===== src/rtl/gf256_div_seq.sv =====
// Sequential GF(2^8) divider: q = a * b^254 over the AES field, computed with
// seven square-and-multiply steps between a valid/ready input and output handshake.
module gf256_div_seq #(
    parameter logic [7:0] POLY   = 8'h1B,
    parameter logic [7:0] ZERO_Q = 8'h00
) (
    input  logic       clk,
    input  logic       rst,
    input  logic       in_valid,
    output logic       in_ready,
    input  logic [7:0] a,
    input  logic [7:0] b,
    output logic       out_valid,
    input  logic       out_ready,
    output logic [7:0] q,
    output logic       div_by_zero
);

    typedef enum logic [1:0] {IDLE, CALC, DONE} state_t;

    state_t     state;
    logic [7:0] acc;
    logic [7:0] sq;
    logic [2:0] cnt;
    logic       zflag;
    logic [7:0] sq_n;
    logic [7:0] acc_next;

    // Shift-and-add field multiply; reduction applied whenever the MSB falls off.
    function automatic logic [7:0] gf_mul(input logic [7:0] x, input logic [7:0] y);
        logic [7:0] p;
        logic [7:0] t;
        p = 8'h00;
        t = x;
        for (int i = 0; i < 8; i++) begin
            if (y[i]) p = p ^ t;
            t = t[7] ? ({t[6:0], 1'b0} ^ POLY) : {t[6:0], 1'b0};
        end
        return p;
    endfunction

    assign sq_n     = gf_mul(sq, sq);
    assign acc_next = gf_mul(acc, sq_n);
    assign in_ready = (state == IDLE);

    always_ff @(posedge clk) begin
        if (rst) begin
            state       <= IDLE;
            out_valid   <= 1'b0;
            q           <= 8'h00;
            div_by_zero <= 1'b0;
            acc         <= 8'h00;
            sq          <= 8'h00;
            cnt         <= 3'd0;
            zflag       <= 1'b0;
        end else begin
            case (state)
                IDLE: begin
                    if (in_valid) begin
                        acc   <= a;
                        sq    <= b;
                        zflag <= (b == 8'h00);
                        cnt   <= 3'd0;
                        state <= CALC;
                    end
                end
                CALC: begin
                    // acc accumulates b^2, b^4, ... b^128, i.e. b^254 after seven steps
                    acc <= acc_next;
                    sq  <= sq_n;
                    cnt <= cnt + 3'd1;
                    if (cnt == 3'd6) begin
                        q           <= zflag ? ZERO_Q : acc_next;
                        div_by_zero <= zflag;
                        out_valid   <= 1'b1;
                        state       <= DONE;
                    end
                end
                DONE: begin
                    if (out_ready) begin
                        out_valid <= 1'b0;
                        state     <= IDLE;
                    end
                end
                default: state <= IDLE;
            endcase
        end
    end

endmodule


===== config.mk =====
export PLATFORM = ihp-sg13g2
export DESIGN_NAME = gf256_div_seq
export DESIGN_NICKNAME = d
export VERILOG_FILES = /design/src/rtl/gf256_div_seq.sv
export SDC_FILE = /design/constraint.sdc
export NUM_CORES = 1
export LEC_CHECK = 0
export BUFFER_PORTS_ARGS = -buffer_cell sg13g2_buf_2
export CORE_MARGIN = 18
export CORE_UTILIZATION = 45
export CTS_CLUSTER_DIAMETER = 120
export DETAILED_ROUTE_END_ITERATION = 7
export PLACE_DENSITY = 0.77
export SYNTH_ARGS = -nofsm -noshare
export SYNTH_HDL_FRONTEND = slang
export SYNTH_SLANG_ARGS = --single-unit

===== constraint.sdc =====
create_clock -name clk -period 1.6 [get_ports clk]
set_input_delay 0.08 -clock clk [delete_from_list [all_inputs] [get_ports clk]]
set_output_delay 0.08 -clock clk [all_outputs]
set_load 0.1 [all_outputs]

# == Word level (Yosys, flattened, before mapping) ==
# Index checks and enable logic that the tools add are counted.
# classes
add_sub_neg,1
n_mul,0
div,0
order_cmp,0
n_eq_ne,6
shifts,0
mux,44
bitwise_logic,28
reduce_logical,9
# op_table
cell,n
2-to-1 mux 8 bit,19
XOR 8 bit,14
2-to-1 mux 5 bit,14
inverter 4 bit,14
case mux 8 bit (2 select lines),2
zero test 8 bit,1
2-to-1 mux 2 bit,3
"inequality test 2 bit, second input constant",3
case mux 2 bit (3 select lines),1
case mux 3 bit (2 select lines),1
AND reduction 2 bit,3
AND reduction 3 bit,2
nonzero test 2 bit,2
"adder 3 x 1 -> 3 bit, second input constant",1
"== test 3 bit, second input constant",1
2-to-1 mux 3 bit,1
"== test 2 x 1 -> 1 bit, second input constant",1
"== test 2 bit, second input constant",1
zero test 2 bit,1
2-to-1 mux 1 bit,2
case mux 1 bit (2 select lines),1
# totals
ff_bits,32
latch_bits,0
ramBits,0
rom_bits,0
in_bits,20
output_inout_bits,11
elab_cells,96
mem_count,0

# == Longest topological paths before layout ==
# Gate-level depths: netlist (run 1).
# depth
word_depth,32
ltp_mapped,11
ltp_nobuf,8

# == Worst setup path after synthesis (run 1) ==
# No wires, ideal clock.
# synth_path
kind,flip-flop to flip-flop
start,register sq[4]
end,register acc[1]
setup_time_ps,136
arrival_time_ps,1568
required_ps,1464
setup_slack_ps,-103
path_stages_with_launch,11
n_path_buf,2
synth_period_minus_slack_ps,1703
path_cell_list,dfrbpq_1 buf_16 xor2_1 xnor2_1 buf_2 mux2_1 mux2_2 a221oi_1 nor2_1 and4_1 nor4_2
# synth_between
elab_chain_len,25
elab_cells_between_ends,38
cone_classes,21 x mux; 17 x bitwise
# synth_rtl
item,line,source
start: declaration,23,logic [7:0] sq;
start signal: assignment,70,sq <= sq_n;
2-to-1 mux 5 bit,37,"t = t[7] ? ({t[6:0], 1'b0} ^ POLY) : {t[6:0], 1'b0};"
XOR 8 bit,36,if (y[i]) p = p ^ t;
2-to-1 mux 8 bit,36,
XOR 8 bit,36,
2-to-1 mux 8 bit,36,
XOR 8 bit,36,
2-to-1 mux 8 bit,36,
XOR 8 bit,36,
[9 not listed],--,
2-to-1 mux 8 bit,36,
XOR 8 bit,36,
2-to-1 mux 8 bit,36,
XOR 8 bit,36,
2-to-1 mux 8 bit,36,
XOR 8 bit,36,
2-to-1 mux 8 bit *,36,
case mux 8 bit (2 select lines) *,57,case (state)
end signal: assignment,69,acc <= acc_next;
end: declaration,22,logic [7:0] acc;
# Every way passes the cells marked *; elsewhere a longest branch is shown, timed or not.
# A chain may end at the register's enable or synchronous reset.

# == Worst setup path after layout (run 1) ==
# layout_path
start,register sq[6]
end,register q[1]
# layout_between
elab_chain_len,29
elab_cells_between_ends,42
cone_classes,23 x mux; 19 x bitwise
# layout_rtl
item,line,source
2-to-1 mux 5 bit,37,
XOR 8 bit,36,
2-to-1 mux 8 bit,36,
XOR 8 bit,36,
2-to-1 mux 8 bit,36,
XOR 8 bit,36,
2-to-1 mux 8 bit,36,
XOR 8 bit,36,
[13 not listed],--,
2-to-1 mux 8 bit,36,
XOR 8 bit,36,
2-to-1 mux 8 bit,36,
XOR 8 bit,36,
2-to-1 mux 8 bit,36,
XOR 8 bit,36,
2-to-1 mux 8 bit *,36,
2-to-1 mux 8 bit *,73,q <= zflag ? ZERO_Q : acc_next;
end signal: assignment,73,
end: declaration,15,"output logic [7:0] q,"
# Marks and branches as above.

==> results.json, run 1 <==
{
  "status": "finished, violations left",
  "violations": "negative setup slack",
  "fin_crit_sh": 1.001,
  "cts.path.max_buffers": 2,
  "ys_ff_latch": 32,
  "drt_first_pass_iters": 4,
  "hold_buffers": 0,
  "required_ps": 1700,
  "p_seq_frac": 0.244,
  "htreeDepth": 3,
  "yosysWarnings": 1,
  "clockPowerShare": 0.086,
  "fillers": 737,
  "drv_cap": 0,
  "grt_pass1_wl_um": 20600,
  "antenna_found_initial": 0,
  "avgSynthCellArea_um2": 13.65,
  "wl_per_cell_um": 22.75,
  "synth-xor-area-share": 0.2293,
  "power_w": 0.005501,
  "synthCells": 436,
  "final_common_cell": "buf_1",
  "netSwitchingPower_w": 0.002301,
  "ys_types": 35,
  "rows": 30,
  "grt_overflow_total": 0,
  "synth-simple-area-share": 0.2056,
  "pre_cts_slack_ps": -101.9,
  "synth_comb_area_leader": "XOR/XNOR gates",
  "dieArea_mm2": 0.02280,
  "final_area_mm2": 0.007076,
  "grt_pass1_vias": 3255,
  "critPathMaxFanout": 3,
  "p_leak_nw": 410.1,
  "fin_nets": 600,
  "area_delta_synth_final_pct": 18.94,
  "most-common-layout-cells": "buf_1 (82), xnor2_1 (68), nand2_1 (67), buf_2 (56), a21oi_1 (39)",
  "path_class": "flop to flop",
  "placed_area_mm2": 0.006581,
  "fmax_mhz": 624.2,
  "drt_wl_total_um": 13310,
  "cpPeakStageDelay_ps": 210,
  "drt_iter0_markers": 230,
  "route.metal3.wl_um": 5434,
  "pwr-share-comb": 0.671,
  "portBuffers": 30,
  "multiInputGateArea_mm2": 0.003803,
  "hp-class": "input pin to flop",
  "metal2Wirelength_um": 6443,
  "setup_viol": 2,
  "fin_crit_ps": 1602,
  "synth_top_area_cell": "dfrbpq_1",
  "cp_common_cell": "buf_2",
  "synth_compound_area_frac": 0.1717,
  "p_sw_frac": 0.4183,
  "start_util": 0.4573,
  "path_cells": "xor2_1 -> xnor2_1 -> buf_2 -> mux2_1 -> mux2_2 -> a221oi_1 -> buf_2 -> nor2_2 -> or4_1 -> nand3_1",
  "dr_wl_metal4_um": 1360,
  "syn_area_mm2": 0.005949,
  "die_h_um": 151.0,
  "p_int_w": 0.003200,
  "seqCellArea_mm2": 0.001588,
  "tap_cells": 0,
  "routabilityCongestion": 0.5121,
  "core_area_mm2": 0.01301,
  "cts_buffers": 9,
  "synth_mux_area_frac": 0.03080,
  "drv_fanout": 0,
  "drive_gt1_frac": 0.1556,
  "diodes": 0,
  "clkTransAtPathRegs_ps": 40,
  "powerDensity_mw_per_mm2": 777.3,
  "io_pins": 31,
  "critPathArrivalTime_ps": 1700,
  "grtUsageTotal": 0.07969,
  "cpMaxStageDelayCell": "dfrbpq_2",
  "die_width_um": 151.0,
  "vias_per_cell": 5.906,
  "root_buffer": "buf_4",
  "fin_worst_skew_ps": 11.42,
  "dp.cells": 538,
  "worst_pin_slew_ps": 419.8,
  "ant_nets": 0,
  "dpl.hpwl_um": 10350,
  "whs_ps": 29.45,
  "ys_top_cells_by_area": "dfrbpq_1 (26%), xnor2_1 (17%), nand2_1 (8.4%), xor2_1 (6.3%), a21oi_1 (5.9%)",
  "cts_sinks": 32,
  "setup_slack_ps": -2.081,
  "clk_latency_ps": 230,
  "irDropWorstVdd_mv": 28.34,
  "hold_viol": 0,
  "max-slew-margin-rel": 0.8326,
  "setup.worst_path.start_class": "flop",
  "cts_tree": "built",
  "vias": 3455,
  "seq_area_frac_synth": 0.2635,
  "instances_no_fill": 585,
  "report.final.slew_viol_count": 0,
  "synth_top_cell_area_share": 0.2635,
  "critPathCaptureType": "flop",
  "grt_max_degree": 9,
  "rsz0062_at_grt": "true",
  "drc": 0,
  "r2r_setup_slack_ps": -2
}
-- logic make-up after synthesis --
group                  Yosys count
buffers and inverters           47
AND/OR/NAND/NOR                150
multiplexers                    10
other                            1
flip-flops                      32
XOR/XNOR                        94
AO/OA/AOI/OAI                  102
-- power by group through the flow --
stage | clock network, W | registers, W | logic (W)
after floorplan | 0 | 0.00126 | 0.00267
after global placement | 0 | 0.00133 | 0.00326
after detailed placement | 0 | 0.00134 | 0.00335
after CTS | 0.000493 | 0.00133 | 0.00347
after global routing | 0.000527 | 0.00135 | 0.00401
final | 0.000472 | 0.00134 | 0.00369
-- worst max-delay path: cells and delay by family (launching register included) --
| kind | cells | cell delay (ps) |
|---|---|---|
| AOI/OAI and AO/OA | 1 | 140 |
| xor gates and xnor gates | 2 | 330 |
| buffers and inverters | 2 | 250 |
| DFF | 1 | 210 |
| muxes | 2 | 310 |
| and+or+nand+nor | 3 | 240 |
-- layer usage --
layer	vias to the layer above	GRT usage	part of all wire
Metal4	6	0.003056	0.10
Metal2	1536	0.2053	0.48
Metal1	1732	-	-
Metal5	-	0	0.0055
Metal3	181	0.1204	0.41
-- registers in the layout, indices dropped and copies added (netlist names) --
| signal | cells |
|---|---|
| acc | 8 |
| q | 8 |
| sq | 8 |
| cnt | 3 |
| state | 2 |
| div_by_zero | 1 |
| out_valid | 1 |
| zflag | 1 |
-- final cells by class --
type | count | area share
Sequential cell | 32 | 0.2244
Inverter | 11 | 0.008974
Tie cell | 32 | 0.03282
Clock buffer | 16 | 0.02564
Multi-Input combinational cell | 356 | 0.5374
Timing Repair Buffer | 138 | 0.1708
-- synthesized netlist by cell type (all sizes together) --
master	instances
nand3	11
or4	1
and4	1
nand3b	1
nand2	69
buf	36
and2	2
xor2	26
nand2b	12
mux2	10
a21oi	39
nand4	1
nor2b	3
and3	1
or2	2
a22oi	8
inv	11
tiehi	1
or3	1
xnor2	68
o21ai	36
nor4	3
a21o	12
a221oi	7
nor2	31
dfrbpq	32
nor3	11
-- worst paths after layout --
kind                                       endpoint               start  cells after the start
worst max register to register    q[1]$_SDFFE_PP0P_  sq[6]$_SDFFE_PP0P_                     10
worst max-delay path              q[1]$_SDFFE_PP0P_  sq[6]$_SDFFE_PP0P_                     10
worst min register to register    q[5]$_SDFFE_PP0P_   q[5]$_SDFFE_PP0P_                      2
worst min-delay path            acc[1]$_SDFFE_PP0P_                 rst                      2
-- what timing repair did --
action,CTS,global route
resized for setup,8,20
pin swaps,13,37
endpoints found under the setup margin,6,16
setup buffers,10,21
-- per-stage QoR --
stage | setup TNS, ps | util
finish | -3.243 | 0.5439
global route | -501.4 | 0.5439
CTS | -0.06972 | 0.5273
detailed placement | -319.3 | 0.5059
global placement | -185.3 | 0.5059
floorplan | -73.57 | -
Power figures use the tool's default switching activity.
==> run 2, diff against run 1 <==
--- a/config.mk
+++ b/config.mk
@@ -7,10 +7,10 @@
 export LEC_CHECK = 0
 export BUFFER_PORTS_ARGS = -buffer_cell sg13g2_buf_2
 export CORE_MARGIN = 18
-export CORE_UTILIZATION = 45
+export CORE_UTILIZATION = 40
 export CTS_CLUSTER_DIAMETER = 120
 export DETAILED_ROUTE_END_ITERATION = 7
-export PLACE_DENSITY = 0.77
+export PLACE_DENSITY = 0.71
 export SYNTH_ARGS = -nofsm -noshare
 export SYNTH_HDL_FRONTEND = slang
 export SYNTH_SLANG_ARGS = --single-unit
==> run 2 against run 1 <==
Net effect:
- the flow still finishes with violations (negative setup slack)
- final area is 0.72% higher
- clock skew is 2.0 ps lower
- clock power hardly changed
- critical path depth is 1 lower
- maximum frequency is 3.0% lower
- clock-buffer cell count stayed put
- worst hold slack worse by 13 ps
- via count is 1.9% lower
- cell count is 0.68% higher
==> results.json, run 2 (synthesis results as in run 1) <==
{
  "path_class": "flop to flop",
  "grt_pass1_wl_um": 20260,
  "die_h_um": 158.0,
  "netSwitchingPower_w": 0.002314,
  "cts.path.max_buffers": 2,
  "cts_sinks": 32,
  "grtUsageTotal": 0.07152,
  "grt_overflow_total": 0,
  "critPathMaxFanout": 4,
  "irDropWorstVdd_mv": 49.62,
  "cpMaxStageDelayCell": "xor2_1",
  "final_common_cell": "buf_1",
  "tns_ps": -147.6,
  "htreeDepth": 3,
  "drt_wl_total_um": 13180,
  "violations": "negative setup slack",
  "p_int_w": 0.003221,
  "antenna_found_initial": 0,
  "path_cells": "xor2_1 -> xor2_1 -> buf_2 -> nand3_1 -> o21ai_1 -> xor2_1 -> xnor2_1 -> xnor2_1 -> a21oi_1",
  "portBuffers": 30,
  "fin_worst_skew_ps": 9.437,
  "pre_cts_slack_ps": -117.0,
  "setup_slack_ps": -52.34,
  "tap_cells": 0,
  "clkTransAtPathRegs_ps": 50,
  "rsz0062_at_grt": "true",
  "setup.worst_path.start_class": "flop",
  "hp-start": "rst",
  "wl_per_cell_um": 22.38,
  "area_delta_synth_final_pct": 19.79,
  "max-slew-margin-rel": 0.8462,
  "powerDensity_mw_per_mm2": 776.6,
  "drive_gt1_frac": 0.1596,
  "clk_latency_ps": 230,
  "drv_fanout": 0,
  "diodes": 0,
  "power_w": 0.005535,
  "hp-class": "input pin to flop",
  "fin_crit_ps": 1652,
  "r2r_setup_slack_ps": -50,
  "drc": 0,
  "start_util": 0.4050,
  "core_area_mm2": 0.01469,
  "root_buffer": "buf_4",
  "most-common-layout-cells": "buf_1 (82), xnor2_1 (68), nand2_1 (66), buf_2 (59), a21oi_1 (39)",
  "path_buf_inv": 1,
  "fmax_mhz": 605.2,
  "routabilityCongestion": 0.5119,
  "dpl.hpwl_um": 10350,
  "worst_pin_slew_ps": 385.7,
  "status": "finished, violations left",
  "p_seq_frac": 0.239,
  "critPathArrivalTime_ps": 1750,
  "cp_common_cell": "xor2_1",
  "p_leak_nw": 505.1,
  "pwr-share-comb": 0.676,
  "vias_per_cell": 5.756,
  "path_delay_family": "XOR/XNOR gates",
  "fin_crit_sh": 1.033,
  "die_width_um": 158.0,
  "hold_viol": 0,
  "multiInputGateArea_mm2": 0.003807,
  "fin_nets": 604,
  "clockPowerShare": 0.085,
  "vias": 3390,
  "ant_nets": 0,
  "timing.rr.start": "sq[6]$_SDFFE_PP0P_",
  "instances_no_fill": 589,
  "rows": 32,
  "seqCellArea_mm2": 0.001584,
  "drv_cap": 0,
  "drt_iter0_markers": 237,
  "grt_max_degree": 9,
  "hold_buffers": 0,
  "grt_pass1_vias": 3286,
  "critPathCaptureType": "flop",
  "drt_first_pass_iters": 4,
  "required_ps": 1700,
  "dp.cells": 545,
  "startpoint": "sq[6]$_SDFFE_PP0P_",
  "cts_buffers": 9,
  "dieArea_mm2": 0.02495,
  "report.final.slew_viol_count": 0,
  "postLayoutCoreUtil": 0.4852,
  "cts_tree": "built",
  "cpPeakStageDelay_ps": 250,
  "io_pins": 31,
  "p_sw_frac": 0.4180,
  "setup_viol": 5,
  "fillers": 896,
  "largest_registers": "acc x8, q x8, sq x8"
}
==> run 2: cell types whose count changed in the layout (fill, tap and decap cells not counted), sizes merged <==
cell	delta
buf	+4
==> run 2: power groups by stage <==
stage          Clock (W)  Combinational, W  Sequential, W
3_3_place_gp           0           0.00330        0.00132
3_5_place_dp           0           0.00337        0.00132
4_1_cts         0.000482           0.00345        0.00131
5_1_grt         0.000524           0.00403        0.00133
2_1_floorplan          0           0.00267        0.00126
6_report        0.000472           0.00374        0.00132
==> run 2: final cells by class <==
cell class,count,share of cell area
Clock buffer,16,0.02546
Tie cell,32,0.03259
Inverter,11,0.008910
Timing Repair Buffer,142,0.1767
Sequential cell,32,0.2223
Multi-Input combinational cell,356,0.5341
==> run 2: what timing repair did <==
item | CTS | global route
setup buffers | 8 | 21
resized for setup | 6 | 27
pin swaps | 8 | 23
setup endpoints to repair | 14 | 16
==> run 2: final timing paths <==
path,endpoint,cells past startpoint
max,acc[3]$_SDFFE_PP0P_,9
max reg2reg,acc[3]$_SDFFE_PP0P_,9
min,acc[1]$_SDFFE_PP0P_,2
min reg2reg,q[4]$_SDFFE_PP0P_,2
==> run 2: metrics by stage <==
step	instance area, um2	hold WS [ps]
5_1_grt	7127	2.008
2_1_floorplan	6176	230.3
3_3_place_gp	6628	249.8
4_1_cts	6889	6.694
6_report	7127	16.23
3_5_place_dp	6628	255.0
==> run 2: routing by layer <==
metal   up-vias  track usage  wire, um  share of wire
Metal5        -            0         0              0
Metal3      133       0.1124      5560           0.42
Metal2     1514       0.1804      6816           0.52
Metal4        0    0.0009225       803          0.061
Metal1     1743            -         -              -
